[config.mk]
export PLATFORM = asap7
export DESIGN_NAME = id_ex_operand_stage
export DESIGN_NICKNAME = d
export VERILOG_FILES = /design/src/rtl/id_ex_operand_stage.sv
export SDC_FILE = /design/constraint.sdc
export NUM_CORES = 1
export LEC_CHECK = 0
export ABC_AREA = 1
export BUFFER_PORTS_ARGS = -buffer_cell BUFx2_ASAP7_75t_R
export CAP_MARGIN = 20
export CELL_PAD_IN_SITES_DETAIL_PLACEMENT = 1
export CELL_PAD_IN_SITES_GLOBAL_PLACEMENT = 1
export CORE_MARGIN = 1
export CORE_UTILIZATION = 30
export CORNER = BC
export DETAILED_ROUTE_END_ITERATION = 10
export PLACE_DENSITY = 0.62
export REMOVE_ABC_BUFFERS = 1
export SLEW_MARGIN = 20
export SYNTH_ARGS = -nofsm -noshare
export SYNTH_HDL_FRONTEND = slang
export SYNTH_SLANG_ARGS = --single-unit
[constraint.sdc]
# times in ps, capacitances in fF
create_clock -name clock -period 733 [get_ports clock]
set_clock_uncertainty 5 [all_clocks]
set_input_delay 36.65 -clock clock [delete_from_list [all_inputs] [get_ports clock]]
set_output_delay 36.65 -clock clock [all_outputs]
set_load 0.5 [all_outputs]
[src/rtl/id_ex_operand_stage.sv]
// ID/EX operand stage: bypasses EX/MEM and MEM/WB results, stalls on unresolvable RAW hazards, and registers the operands for execute.
// Defining HAZARD_STATS_EN adds a 32-bit stall_count output that counts hazard bubbles.
module id_ex_operand_stage #(
  parameter int XLEN = 32,
  parameter int PC_W = 32
) (
  input  logic            clock,
  input  logic            reset,
  input  logic            id_valid,
  input  logic [PC_W-1:0] id_pc,
  input  logic [4:0]      id_rs1,
  input  logic [4:0]      id_rs2,
  input  logic [4:0]      id_rd,
  input  logic            id_use_rs1,
  input  logic            id_use_rs2,
  input  logic            id_reg_write,
  input  logic            id_is_load,
  input  logic [XLEN-1:0] rf_rs1_data,
  input  logic [XLEN-1:0] rf_rs2_data,
  input  logic            mem_valid,
  input  logic            mem_reg_write,
  input  logic            mem_is_load,
  input  logic [4:0]      mem_rd,
  input  logic [XLEN-1:0] mem_result,
  input  logic            wb_write_enable,
  input  logic [4:0]      wb_rd,
  input  logic [XLEN-1:0] wb_data,
  input  logic            ex_hold,
  input  logic            flush,
  output logic            ex_valid,
  output logic [PC_W-1:0] ex_pc,
  output logic [XLEN-1:0] ex_rs1_data,
  output logic [XLEN-1:0] ex_rs2_data,
  output logic [4:0]      ex_rd,
  output logic            ex_reg_write,
  output logic            ex_is_load,
`ifdef HAZARD_STATS_EN
  output logic [31:0]     stall_count,
`endif
  output logic            stall_id
);

  logic            rs1_live, rs2_live;
  logic            rs1_ex, rs2_ex, rs1_mem, rs2_mem, rs1_wb, rs2_wb;
  logic            hazard;
  logic [XLEN-1:0] rs1_resolved, rs2_resolved;

  // x0 is hardwired, so a source reading it can never match any stage.
  assign rs1_live = id_use_rs1 && (id_rs1 != 5'd0);
  assign rs2_live = id_use_rs2 && (id_rs2 != 5'd0);

  assign rs1_ex  = rs1_live && ex_valid && ex_reg_write && (ex_rd == id_rs1);
  assign rs2_ex  = rs2_live && ex_valid && ex_reg_write && (ex_rd == id_rs2);
  assign rs1_mem = rs1_live && mem_valid && mem_reg_write && (mem_rd == id_rs1);
  assign rs2_mem = rs2_live && mem_valid && mem_reg_write && (mem_rd == id_rs2);
  assign rs1_wb  = rs1_live && wb_write_enable && (wb_rd == id_rs1);
  assign rs2_wb  = rs2_live && wb_write_enable && (wb_rd == id_rs2);

  assign hazard = id_valid &&
                  (rs1_ex || rs2_ex || (rs1_mem && mem_is_load) || (rs2_mem && mem_is_load));

  // The youngest producer wins; a load in EX/MEM has no data yet and is covered by the stall.
  always_comb begin
    rs1_resolved = rf_rs1_data;
    rs2_resolved = rf_rs2_data;
    if (rs1_mem && !mem_is_load) rs1_resolved = mem_result;
    else if (rs1_wb)             rs1_resolved = wb_data;
    if (rs2_mem && !mem_is_load) rs2_resolved = mem_result;
    else if (rs2_wb)             rs2_resolved = wb_data;
  end

  assign stall_id = !reset && !flush && (hazard || ex_hold);

  always_ff @(posedge clock or posedge reset) begin
    if (reset) begin
      ex_valid     <= 1'b0;
      ex_pc        <= '0;
      ex_rs1_data  <= '0;
      ex_rs2_data  <= '0;
      ex_rd        <= 5'd0;
      ex_reg_write <= 1'b0;
      ex_is_load   <= 1'b0;
    end else if (flush) begin
      ex_valid     <= 1'b0;
      ex_reg_write <= 1'b0;
      ex_is_load   <= 1'b0;
    end else if (ex_hold) begin
      ex_valid     <= ex_valid;
    end else if (hazard) begin
      ex_valid     <= 1'b0;
      ex_reg_write <= 1'b0;
      ex_is_load   <= 1'b0;
    end else begin
      ex_valid     <= id_valid;
      ex_pc        <= id_pc;
      ex_rs1_data  <= rs1_resolved;
      ex_rs2_data  <= rs2_resolved;
      ex_rd        <= id_rd;
      ex_reg_write <= id_valid && id_reg_write;
      ex_is_load   <= id_valid && id_is_load;
    end
  end

`ifdef HAZARD_STATS_EN
  always_ff @(posedge clock or posedge reset) begin
    if (reset)                stall_count <= 32'd0;
    else if (hazard && !flush) stall_count <= stall_count + 32'd1;
  end
`endif

endmodule

[asap7_excerpts/config.mk]
# From asap7/config.mk (excerpt)
# A value set with ?= is a default, which the design's own settings replace.
export DONT_USE_CELLS          = *x1p*_ASAP7* *xp*_ASAP7*
export DONT_USE_CELLS          += SDF* ICG*
export PLACE_DENSITY ?= 0.60
export MIN_ROUTING_LAYER       ?= M2
export MIN_CLK_ROUTING_LAYER   ?= M4
export MAX_ROUTING_LAYER       ?= M7
[asap7_excerpts/tech.lef]
# From asap7/lef/asap7_tech_1x_201209.lef (excerpt)
LAYER M1
  TYPE ROUTING ;
  DIRECTION VERTICAL ;
  PITCH 0.036 ;
  WIDTH 0.018 ;
END M1
LAYER M2
  TYPE ROUTING ;
  DIRECTION HORIZONTAL ;
  WIDTH 0.018 ;
  PITCH 0.045 0.036 ;
END M2
LAYER M3
  TYPE ROUTING ;
  DIRECTION VERTICAL ;
  PITCH 0.036 ;
  WIDTH 0.018 ;
END M3
LAYER M4
  TYPE ROUTING ;
  DIRECTION HORIZONTAL ;
  PITCH 0.048 ;
  WIDTH 0.024 ;
END M4
LAYER M5
  TYPE ROUTING ;
  DIRECTION VERTICAL ;
  PITCH 0.048 ;
  WIDTH 0.024 ;
END M5
LAYER M6
  TYPE ROUTING ;
  DIRECTION HORIZONTAL ;
  PITCH 0.064 ;
  WIDTH 0.032 ;
END M6
LAYER M7
  TYPE ROUTING ;
  DIRECTION VERTICAL ;
  PITCH 0.064 ;
  WIDTH 0.032 ;
  TYPE ROUTING ;
  DIRECTION VERTICAL ;
END M7
# From asap7/lef/asap7sc7p5t_28_R_1x_220121a.lef (excerpt)
SITE asap7sc7p5t
  CLASS CORE ;
  SIZE 0.054 BY 0.270 ;
END asap7sc7p5t
[asap7_excerpts/setRC.tcl]
# From asap7/setRC.tcl (excerpt)
# kohm/um and fF/um, for estimates until the routed wires are extracted.
set_layer_rc -layer M2 -resistance 4.62311E-02 -capacitance 1.84542E-01
set_layer_rc -layer M3 -resistance 3.63251E-02 -capacitance 1.53955E-01
set_layer_rc -layer M4 -resistance 2.03083E-02 -capacitance 1.89434E-01
set_layer_rc -layer M5 -resistance 1.93005E-02 -capacitance 1.71593E-01
set_layer_rc -layer M6 -resistance 1.18619E-02 -capacitance 1.76146E-01
set_layer_rc -layer M7 -resistance 1.25311E-02 -capacitance 1.47030E-01
set_wire_rc -signal -resistance 3.23151E-02 -capacitance 1.73323E-01
set_wire_rc -clock -resistance 5.13971E-02 -capacitance 1.44549E-01
[asap7_excerpts/cells.lib]
/* Excerpt of the cell library that the flow read, with its values unchanged. Cells: for some kinds
   of gate, the type with the most total area after synthesis of run 1. It also covers part of the
   worst setup path after layout of run 1. Delay tables are given for some arcs of that path, cut to
   the rows and columns near its slews and loads. The other tables are samples, cut to their first
   index points. Units and nominal conditions, the same in each file, are given once. Everything
   else is left out. */
/* asap7/lib/NLDM/asap7sc7p5t_AO_RVT_FF_nldm_211120.lib.gz */
library (asap7sc7p5t_AO_RVT_FF_nldm_211120) {
  delay_model : table_lookup;
  capacitive_load_unit (1,ff);
  leakage_power_unit : "1pW";
  time_unit : "1ps";
  voltage_unit : "1V";
  nom_temperature : 0;
  nom_voltage : 0.77;
  operating_conditions (PVT_0P77V_0C) {
    process : 1;
    temperature : 0;
    voltage : 0.77;
  }
  lu_table_template (delay_template_7x7_x1) {
    variable_1 : input_net_transition;
    variable_2 : total_output_net_capacitance;
  }
  cell (AO21x1_ASAP7_75t_R) {
    area : 0.08748;
    leakage_power () {
      value : 82.0151;
    }
    pin (Y) {
      direction : output;
      function : "(A1 * A2) + (B)";
      max_capacitance : 46.08;
    }
    pin (A1) {
      direction : input;
      capacitance : 0.620008;
    }
    pin (A2) {
      direction : input;
      capacitance : 0.634173;
    }
    pin (B) {
      direction : input;
      capacitance : 0.634463;
    }
  }
  cell (AOI21x1_ASAP7_75t_R) {
    area : 0.11664;
    pin (Y) {
      direction : output;
      function : "(!A1 * !B) + (!A2 * !B)";
      max_capacitance : 23.04;
      timing () {
        related_pin : "A1";
        timing_sense : negative_unate;
        timing_type : combinational;
        cell_fall (delay_template_7x7_x1) {
          index_1 ("40, 80, 160");
          index_2 ("2.88, 5.76");
          values ( \
            "19.315, 26.7816", \
            "24.4104, 34.1951", \
            "30.9291, 43.7946" \
          );
        }
      }
    }
    pin (A1) {
      direction : input;
      capacitance : 1.23979;
    }
    pin (A2) {
      direction : input;
      capacitance : 1.08977;
    }
    pin (B) {
      direction : input;
      capacitance : 1.24162;
    }
  }
}
/* asap7/lib/NLDM/asap7sc7p5t_INVBUF_RVT_FF_nldm_220122.lib.gz */
library (asap7sc7p5t_INVBUF_RVT_FF_nldm_211120) {
  lu_table_template (delay_template_7x7_x1) {
    variable_1 : input_net_transition;
    variable_2 : total_output_net_capacitance;
  }
  cell (BUFx2_ASAP7_75t_R) {
    area : 0.0729;
    pin (Y) {
      direction : output;
      function : "A";
      max_capacitance : 92.16;
      timing () {
        related_pin : "A";
        timing_sense : positive_unate;
        timing_type : combinational;
        cell_fall (delay_template_7x7_x1) {
          index_1 ("5, 10");
          index_2 ("1.44, 2.88, 5.76");
          values ( \
            "13.3951, 15.6055, 19.421", \
            "15.033, 17.2451, 21.0313" \
          );
        }
      }
    }
    pin (A) {
      direction : input;
      capacitance : 0.577042;
    }
  }
  cell (INVx1_ASAP7_75t_R) {
    area : 0.04374;
    leakage_power () {
      value : 32.6162;
    }
    pin (Y) {
      direction : output;
      function : "!A";
      max_capacitance : 46.08;
      timing () {
        related_pin : "A";
        timing_sense : negative_unate;
        timing_type : combinational;
        cell_fall (delay_template_7x7_x1) {
          index_1 ("10, 20, 40, 80");
          index_2 ("0.72, 1.44, 2.88");
          values ( \
            "5.91043, 7.93671, 11.3697", \
            "7.4414, 10.1602, 14.3589", \
            "9.35102, 13.0167, 18.6943", \
            "11.6061, 16.525, 24.021" \
          );
        }
      }
    }
    pin (A) {
      direction : input;
      capacitance : 0.683716;
    }
  }
}
/* asap7/lib/NLDM/asap7sc7p5t_OA_RVT_FF_nldm_211120.lib.gz */
library (asap7sc7p5t_OA_RVT_FF_nldm_211120) {
  lu_table_template (delay_template_7x7_x1) {
    variable_1 : input_net_transition;
    variable_2 : total_output_net_capacitance;
  }
  cell (OAI21x1_ASAP7_75t_R) {
    area : 0.11664;
    leakage_power () {
      value : 91.5746;
    }
    pin (Y) {
      direction : output;
      function : "(!A1 * !A2) + (!B)";
      max_capacitance : 46.08;
      timing () {
        related_pin : "A1";
        timing_sense : negative_unate;
        timing_type : combinational;
        cell_rise (delay_template_7x7_x1) {
          index_1 ("10, 20, 40, 80, 160, 320");
          index_2 ("1.44, 2.88, 5.76, 11.52");
          values ( \
            "11.0154, 14.7337, 22.0504, 36.7651", \
            "13.9745, 17.9575, 25.3339, 39.8842", \
            "18.0923, 23.2044, 31.831, 46.4458", \
            "23.8258, 30.5066, 41.588, 58.9753", \
            "32.2726, 40.6349, 55.1452, 78.124", \
            "45.3435, 56.0742, 74.0835, 104.022" \
          );
        }
      }
    }
    pin (A1) {
      direction : input;
      capacitance : 1.23921;
    }
    pin (A2) {
      direction : input;
      capacitance : 1.07892;
    }
    pin (B) {
      direction : input;
      capacitance : 1.37889;
    }
  }
}
/* asap7/lib/NLDM/asap7sc7p5t_SIMPLE_RVT_FF_nldm_211120.lib.gz */
library (asap7sc7p5t_SIMPLE_RVT_FF_nldm_250407) {
  lu_table_template (delay_template_7x7) {
    variable_1 : input_net_transition;
    variable_2 : total_output_net_capacitance;
  }
  power_lut_template (power_template_7x7) {
    variable_1 : input_transition_time;
    variable_2 : total_output_net_capacitance;
  }
  cell (AND3x1_ASAP7_75t_R) {
    area : 0.08748;
    pin (Y) {
      direction : output;
      function : "(A * B * C)";
      max_capacitance : 46.08;
      timing () {
        related_pin : "A";
        timing_sense : positive_unate;
        timing_type : combinational;
        cell_fall (delay_template_7x7) {
          index_1 ("80, 160");
          index_2 ("0.72, 1.44, 2.88");
          values ( \
            "21.8646, 24.0818, 27.8221", \
            "27.556, 30.0225, 34.002" \
          );
        }
      }
    }
    pin (A) {
      direction : input;
      capacitance : 0.653322;
    }
    pin (B) {
      direction : input;
      capacitance : 0.612447;
    }
    pin (C) {
      direction : input;
      capacitance : 0.645417;
    }
  }
  cell (NAND3x1_ASAP7_75t_R) {
    area : 0.16038;
    cell_leakage_power : 109.163;
    leakage_power () {
      value : 109.163;
    }
    pin (Y) {
      direction : output;
      function : "(!A) + (!B) + (!C)";
      max_capacitance : 46.08;
      internal_power () {
        related_pin : "C";
        rise_power (power_template_7x7) {
          index_1 ("5, 10, 20");
          index_2 ("0.72, 1.44, 2.88");
          values ( \
            "1.21546, 1.2178, 1.21915", \
            "1.19615, 1.19833, 1.20364", \
            "1.18209, 1.18419, 1.1882" \
          );
        }
      }
    }
    pin (A) {
      direction : input;
      capacitance : 1.42068;
    }
    pin (B) {
      direction : input;
      capacitance : 1.38196;
    }
    pin (C) {
      direction : input;
      capacitance : 1.33341;
    }
  }
  cell (NOR2x1_ASAP7_75t_R) {
    area : 0.08748;
    pin (Y) {
      direction : output;
      function : "(!A * !B)";
      max_capacitance : 46.08;
      timing () {
        related_pin : "A";
        timing_sense : negative_unate;
        timing_type : combinational;
        cell_rise (delay_template_7x7) {
          index_1 ("5, 10, 20");
          index_2 ("1.44, 2.88");
          values ( \
            "8.7756, 12.5136", \
            "10.0696, 13.8263", \
            "12.0373, 16.2116" \
          );
        }
      }
    }
    pin (A) {
      direction : input;
      capacitance : 1.08944;
    }
    pin (B) {
      direction : input;
      capacitance : 1.10419;
    }
  }
}
/* asap7/lib/NLDM/asap7sc7p5t_SEQ_RVT_FF_nldm_220123.lib */
library (asap7sc7p5t_SEQ_RVT_FF_nldm_220123) {
  power_lut_template (passive_power_template_7x1) {
    variable_1 : input_transition_time;
  }
  cell (DFFASRHQNx1_ASAP7_75t_R) {
    area : 0.37908;
    leakage_power () {
      value : 190.671;
    }
    pin (QN) {
      direction : output;
      function : "IQN";
      max_capacitance : 46.08;
    }
    pin (CLK) {
      direction : input;
      capacitance : 0.503152;
      internal_power () {
        when : "(!D * !RESETN * !SETN * !QN)";
        rise_power (passive_power_template_7x1) {
          index_1 ("5, 10");
          values ( \
            "0.3345, 0.32966" \
          );
        }
      }
    }
    pin (D) {
      direction : input;
      capacitance : 0.623429;
    }
    pin (RESETN) {
      direction : input;
      capacitance : 0.802909;
    }
    pin (SETN) {
      direction : input;
      capacitance : 1.16446;
    }
    ff (IQN,IQNN) {
      clear : "!SETN";
      clocked_on : "CLK";
      next_state : "!D";
      preset : "!RESETN";
    }
  }
}
-- The excerpt's cells in the synthesized netlist of run 1
- cells by type (cell ; number ; area (um^2)):
    DFFASRHQNx1 ; 104 ; 39.424
    NAND3x1 ; 235 ; 37.689
    OAI21x1 ; 171 ; 19.945
    INVx1 ; 158 ; 6.911
    AO21x1 ; 64 ; 5.599
    BUFx2 ; 51 ; 3.718
    NOR2x1 ; 24 ; 2.100
    AOI21x1 ; 7 ; 0.816
    AND3x1 ; 4 ; 0.350
    other types (16) ; 264 ; 27.075
    all cells ; 1082 ; 143.628

-- Cell delays on the worst setup path of the routed design of run 1
Loads are pin plus wire capacitance. Wire resistance can move a delay away from a plain table lookup.
- path type: input to output
- input arrival: 36.6 ps
- arc by arc (cell ; pins ; transitions ; input wire delay (ps) ; slew at the input (ps) ; output load (fF) ; cell delay (ps)):
    BUFx2 ; A -> Y ; fall -> fall ; 0.0 ; 0.1 ; 4.56 ; 16.0
    NOR2x1 ; A -> Y ; fall -> rise ; 0.5 ; 15.4 ; 2.77 ; 14.5
    INVx1 ; A -> Y ; rise -> fall ; 0.6 ; 21.2 ; 1.26 ; 9.6
    OAI21x1 ; A1 -> Y ; fall -> rise ; 0.1 ; 11.5 ; 7.48 ; 26.7
    NOR3x2 ; B -> Y ; rise -> fall ; 0.6 ; 49.9 ; 60.16 ; 78.3
    OAI21x1 ; A1 -> Y ; fall -> rise ; 10.2 ; 184.9 ; 3.16 ; 44.4
    AOI21x1 ; A1 -> Y ; rise -> fall ; 0.4 ; 54.1 ; 5.30 ; 27.7
    BUFx3 ; A -> Y ; fall -> fall ; 0.9 ; 38.1 ; 44.50 ; 45.6
    AND3x1 ; A -> Y ; fall -> fall ; 20.3 ; 105.7 ; 0.67 ; 23.5
    BUFx2 ; A -> Y ; fall -> fall ; 0.1 ; 8.2 ; 0.64 ; 13.2
- arrival: 369.9 ps
- data required time: 691.3 ps
- path slack: 321.5 ps

==> run summary, run 1 <==
status: completed
Final HPWL DP: 2.95 mm
setup_tns: 0 ps
peak per-stage delay on the critical path: 78 ps
min cycle time layout: 412 ps
gr usage total: 0.0879
Worst Path Arrival: 370 ps
syn_area_per_cell: 0.133 um2
Syn Inst Count: 1082
Pwr Density: 3720 mW/mm2
Slew HR: 0.322
maximum root-to-sink buffer count: 2
total CTS buffers: 9
synthesis-stage register bit count: 104
Min-Delay Path Class: in -> async
Slew Viols, Final: 0
Setup CP Type: in -> out
routed len/inst: 2.55 um
GPL Wtd Cong: 0.564
Design Power: 643 uW
Initial DRT Pass Iterations: 4
critical path's slowest cell: NOR3x2
Synth cell types: 25
Synth Cell Area: 144 um2
highest routed layer: M5
CORE AREA: 471 um2
Die Width: 23.9 um
Peak supply drop: 1.73 mV
post-cts sizing count: 0
CP Max Fanout: 35
P_leak: 0.0886 uW
M3 wire len: 1.90 mm
worst path cell trace: BUFx2, NOR2x1, INVx1, OAI21x1, NOR3x2, OAI21x1, AOI21x1, BUFx3, AND3x1, BUFx2
CTS Root Cell: BUFx8
footprint of the multi-input gates: 88.3 um2
Residual DRC: 0
htree depth: 3
crit share post-route: 0.561
Critical Path End Type: primary output
largest cells by area after synthesis: DFFASRHQNx1 (27%), NAND3x1 (26%), OAI21x1 (14%), NAND2x1 (11%), INVx1 (4.8%)
Die Y: 23.9 um
# rows: 80
Critical Path RT: 691 ps
clk sinks: 104
layout overhead on the synthesized area: 20.6%
Startpoint Class: primary input
TritonCTS clock tree: done
Seq/Total Area, Yosys: 0.274
PortBufs: 302
warnings from Yosys: 1
GR Overflow Total: 0
vias in the first global route: 10800
Post-layout nets: 1655
count of final hold-check violations: 0
largest net degree at the start of global routing: 86
post-route antenna net violation count: 0
share of Yosys cell area claimed by the top area cell type: 0.274
final WL: 4.14 mm
CTS hold repair buffers: 40
vias after detailed routing: 11000
fmax: 2.43 GHz
vias per cell: 6.76
share of layout cells above drive strength 1: 0.278
Clock Latency Late Sink: 45 ps
RSZ-0062 raised after global routing: no
wire length on M2: 1.67 mm
I/O pin cnt: 303
first-pass GRT wire length: 6.19 mm
Slew @ Worst Pin: 217 ps
max-cap violation count: 0
n_diodes: 0
DRT iter0 DRCs: 146
post-CTS setup buffers: 0
M4 wire length: 385 um
fillcell total: 2913
register area: 39.4 um2
clk slew on worst S/H paths: 15 ps
post-synth top area cell: DFFASRHQNx1
final setup violation count: 0
die area: 570 um2
initial core utilization: 0.305
[final timing paths]
| check | slack, ps | start | cells after the start | end |
|---|---|---|---|---|
| setup / recovery | 321 | id_rs1[3] | 10 | stall_id |
| hold / removal | 9 | reset | 3 | ex_pc[11] |
| setup reg to reg | 401 | ex_rd[3] | 10 | ex_rs1_data[2] |
| hold reg to reg | 35 | ex_is_load | 1 | ex_is_load |
| max in group asynchronous | 620 | reset | 4 | ex_rs1_data[14] |
| min in group clock | 11 | id_reg_write | 4 | ex_reg_write |
[worst max-delay path: cells and delay by family]
kind / cells / cell delay [ps]
simple gates: 3 / 116
compound gates: 3 / 99
buf+inv: 4 / 84
[cell type report]
| class | count | share of cell area |
|---|---|---|
| Tap cell | 160 | 0.0269 |
| Sequential cell | 104 | 0.228 |
| Clock inverter | 4 | 0.00177 |
| Timing Repair Buffer | 358 | 0.154 |
| Multi-Input combinational cell | 721 | 0.510 |
| Tie cell | 104 | 0.0263 |
| Clock buffer | 12 | 0.0122 |
| Inverter | 159 | 0.0406 |
[layer usage]
layer	up-vias	GRT usage
M3	546	0.173
M6	0	0
M1	4128	-
M4	162	0.0308
M7	-	0
M2	6124	0.200
M5	0	0.0264
[cell usage in the layout, fill, tap and decap left out]
master         n
BUFx6f         5
AND3x2         2
NOR2x1        23
BUFx3         11
TIEHIx1      104
NOR2x2         2
DFFASRHQNx1  104
BUFx2        342
XOR2x2         8
INVx2          3
BUFx8          9
AND3x1         2
INVx4          1
OAI21x1      171
NAND3x1      235
AO21x1        64
INVx3          4
OAI22x1        2
BUFx10         1
AOI22x1        2
NAND2x1      180
INVx1        155
AOI21x1        7
NOR3x2         2
XNOR2x2       14
XOR2x1         2
BUFx12         2
NOR3x1         5
[flip-flops by register name (all words and copies together) (netlist names)]
name	count
ex_rs1_data	32
ex_pc	32
ex_rd	5
ex_is_load	1
ex_valid	1
ex_reg_write	1
ex_rs2_data	32
[cells by family (layout without fill, tap and decap cells)]
| group | count (synthesis) | count (layout) | synth area share |
|---|---|---|---|
| simple gates | 451 | 451 | 0.399 |
| buf+inv | 256 | 533 | 0.112 |
| compound gates | 246 | 246 | 0.188 |
| flops | 104 | 104 | 0.274 |
| xor+xnor | 24 | 24 | 0.0270 |
| other cells | 1 | 104 | 0.000305 |
[synthesized netlist by cell type (all sizes together)]
library cell	count
AND3	4
AO21	64
OAI21	171
DFFASRHQN	104
OAI22	2
BUF	97
NAND2	180
AOI21	7
NOR3	7
TIEHI	1
NAND3	235
AOI22	2
XNOR2	14
NOR2	25
XOR2	10
INV	159
[power by group]
group / internal (uW) / total, uW / switching, uW
Combinational: 108 / 269 / 161
Clock: 78.6 / 159 / 80.3
Sequential: 206 / 216 / 10.2
[stage by stage]
step                instances  cell area (um2)   util  hold WS (ps)  worst slack (ps)
floorplan                1088              139      -          31.1             -5.75
global placement         1565              168  0.356          34.7               291
detailed placement       1566              168  0.356          35.0               326
CTS                      1622              173  0.367          5.85               326
global route             1622              173  0.367          7.66               309
finish                   1622              173  0.367          9.46               321
No activity file was read; power rests on OpenSTA's default activity.
==> run 2: changes to the inputs <==
- PLACE_DENSITY: 0.62 -> 0.64
- clock period: 733 -> 370 ps (I/O delays scaled with it)
==> run summary, run 2 (synthesis results as in run 1) <==
Critical Path RT: 347 ps (was 691 ps)
worst hold margin: -0.191 ps (was 9.46 ps)
Setup CP Type: reg -> out (was in -> out)
busiest layer in global routing: M2 (unchanged)
htree depth: 3 (unchanged)
Worst Path Arrival: 274 ps (was 370 ps)
vias after detailed routing: 11300 (was 11000)
GRT M4 Usage: 0.0347 (was 0.0308)
Critical Path End Type: primary output (unchanged)
post-route antenna net violation count: 0 (unchanged)
TritonCTS clock tree: done (unchanged)
GR Overflow Total: 0 (unchanged)
first-pass GRT wire length: 6.19 mm (about the same)
Final HPWL DP: 3.09 mm (was 2.95 mm)
final WL: 4.15 mm (was 4.14 mm)
routed len/inst: 2.44 um (was 2.55 um)
total CTS buffers: 9 (unchanged)
Initial DRT Pass Iterations: 4 (unchanged)
commonest non-fill, non-tap cell in the layout: BUFx2 (unchanged)
Pwr Density: 7300 mW/mm2 (was 3720 mW/mm2)
M2 usage in global routing: 0.195 (was 0.200)
Clock Latency Late Sink: 45 ps (about the same)
vias per cell: 6.64 (was 6.76)
Die Y: 23.9 um (unchanged)
WP buf/inv: 3 (was 4)
Die Width: 23.9 um (unchanged)
P_leak: 0.0938 uW (was 0.0886 uW)
CP Max Fanout: 9 (was 35)
initial core utilization: 0.305 (unchanged)
Design Power: 1310 uW (was 643 uW)
M3 Resource Use GR: 0.171 (was 0.173)
RSZ-0062 raised after global routing: no (unchanged)
crit share post-route: 0.804
die area: 570 um2 (unchanged)
DRT iter0 DRCs: 190 (was 146)
setup_tns: 0 ps (unchanged)
vias in the first global route: 11000 (was 10800)
I/O pin cnt: 303 (unchanged)
peak per-stage delay on the critical path: 51 ps (was 78 ps)
placed cell areas: 171 um2 (was 168 um2)
clk slew on worst S/H paths: 18 ps (was 15 ps)
Slew HR: 0.217 (was 0.322)
# rows: 80 (unchanged)
final instance area: 180 um2 (was 173 um2)
Startpoint Class: flip-flop (was primary input)
status: complete, but fails checks (was completed)
largest net degree at the start of global routing: 105 (was 86)
min cycle time layout: 297 ps
CORE AREA: 471 um2 (unchanged)
worst path cell trace: XNOR2x2, NOR2x1, INVx1, NOR2x1, NAND2x1, NAND2x1, AOI21x1, AOI21x1, BUFx6f, AND3x1, BUFx2 (was BUFx2, NOR2x1, INVx1, OAI21x1, NOR3x2, OAI21x1, AOI21x1, BUFx3, AND3x1, BUFx2)
Residual DRC: 0 (unchanged)
clk sinks: 104 (unchanged)
n_diodes: 0 (unchanged)
commonest non-fill, non-tap cells in the layout: BUFx2 (390), NAND3x1 (235), NAND2x1 (180), OAI21x1 (171), INVx1 (155) (was BUFx2 (342), NAND3x1 (235), NAND2x1 (180), OAI21x1 (171), INVx1 (155))
largest registers: ex_pc x32, ex_rs1_data x32, ex_rs2_data x32 (unchanged)
PortBufs: 302 (unchanged)
count of final hold-check violations: 1 (was 0)
critical path's slowest cell: DFFASRHQNx1 (was NOR3x2)
fmax: 3.36 GHz
layout overhead on the synthesized area: 25.1% (was 20.6%)
CTS Root Cell: BUFx8 (unchanged)
Min-Delay Path Class: in -> async (unchanged)
failing checks: hold timing
Slew @ Worst Pin: 251 ps (was 217 ps)
gr usage total: 0.0873 (was 0.0879)
Post-layout nets: 1730 (was 1655)
GPL Wtd Cong: 0.547 (was 0.564)
share of layout cells above drive strength 1: 0.313 (was 0.278)
Slew Viols, Final: 0 (unchanged)
fillcell total: 2993 (was 2913)
final setup violation count: 0 (unchanged)
Peak supply drop: 3.97 mV (was 1.73 mV)
max-cap violation count: 0 (unchanged)
CP delay by family, top: simple AND/OR/NAND/NOR gates (unchanged)
maximum root-to-sink buffer count: 2 (unchanged)
## run 2: changes by cell type in the layout (fill, tap and decap cells not counted), sizes merged
cell  before  now
INV      163  162
BUF      370  446
## run 2: worst register-to-register path, stage by stage, from the launching register on
cell	delay (ps)
DFFASRHQNx1	51
XNOR2x2	25
NOR2x1	14
INVx1	12
NOR3x1	13
OAI21x1	16
NAND2x1	10
OAI21x1	42
BUFx6f	37
NAND3x1	21
NAND2x1	10
BUFx2	14
## run 2: cell type report
| cell class | count | area, um2 | area share |
|---|---|---|---|
| timing repair buffer | 433 | 33.2 | 0.185 |
| multi-input combinational | 721 | 88.3 | 0.491 |
| tie | 104 | 4.55 | 0.0253 |
| clock buffer | 13 | 2.29 | 0.0127 |
| clock inverter | 3 | 0.262 | 0.00146 |
| tap | 160 | 4.67 | 0.0260 |
| inverter | 159 | 7.03 | 0.0391 |
| sequential | 104 | 39.4 | 0.219 |
## run 2: stage by stage
stage	worst slack, ps	cells	util
after floorplan	-351	1088	-
after global placement	91.8	1592	0.362
final	72.7	1697	0.381
after global routing	60.1	1697	0.381
after CTS	56.2	1696	0.381
after detailed placement	90.6	1592	0.362
## run 2: timing repair
| item | CTS | global route |
|---|---|---|
| hold endpoints to repair | 44 | 0 |
| setup buffers | 0 | 0 |
| endpoints found under the setup margin | 0 | 0 |
| resized for setup | 0 | 0 |
| hold buffers | 88 | 0 |
## run 2: final timing paths
path | from | cells after the start | end | slack [ps]
worst max-delay path | ex_rd[1] | 11 | stall_id | 73
worst min-delay path | reset | 3 | ex_pc[26] | -0.2
worst max register to register | ex_rd[3] | 11 | ex_pc[4] | 89
worst min register to register | ex_valid | 1 | ex_valid | 37
max in group asynchronous | reset | 3 | ex_rs1_data[18] | 312
min in group clock | mem_is_load | 4 | ex_valid | 4
## run 2: where the power goes
part | switching, uW | total [uW] | leakage (uW) | internal (uW)
logic | 326 | 556 | 0.0797 | 230
registers | 19.9 | 427 | 0.0119 | 407
clock network | 161 | 328 | 0.00222 | 167
## run 2: layer usage
layer,share of wire,wire length (um)
M2,0.39,1630
M3,0.46,1900
M4,0.10,415
M5,0.047,195
M6,0,0
M7,0,0
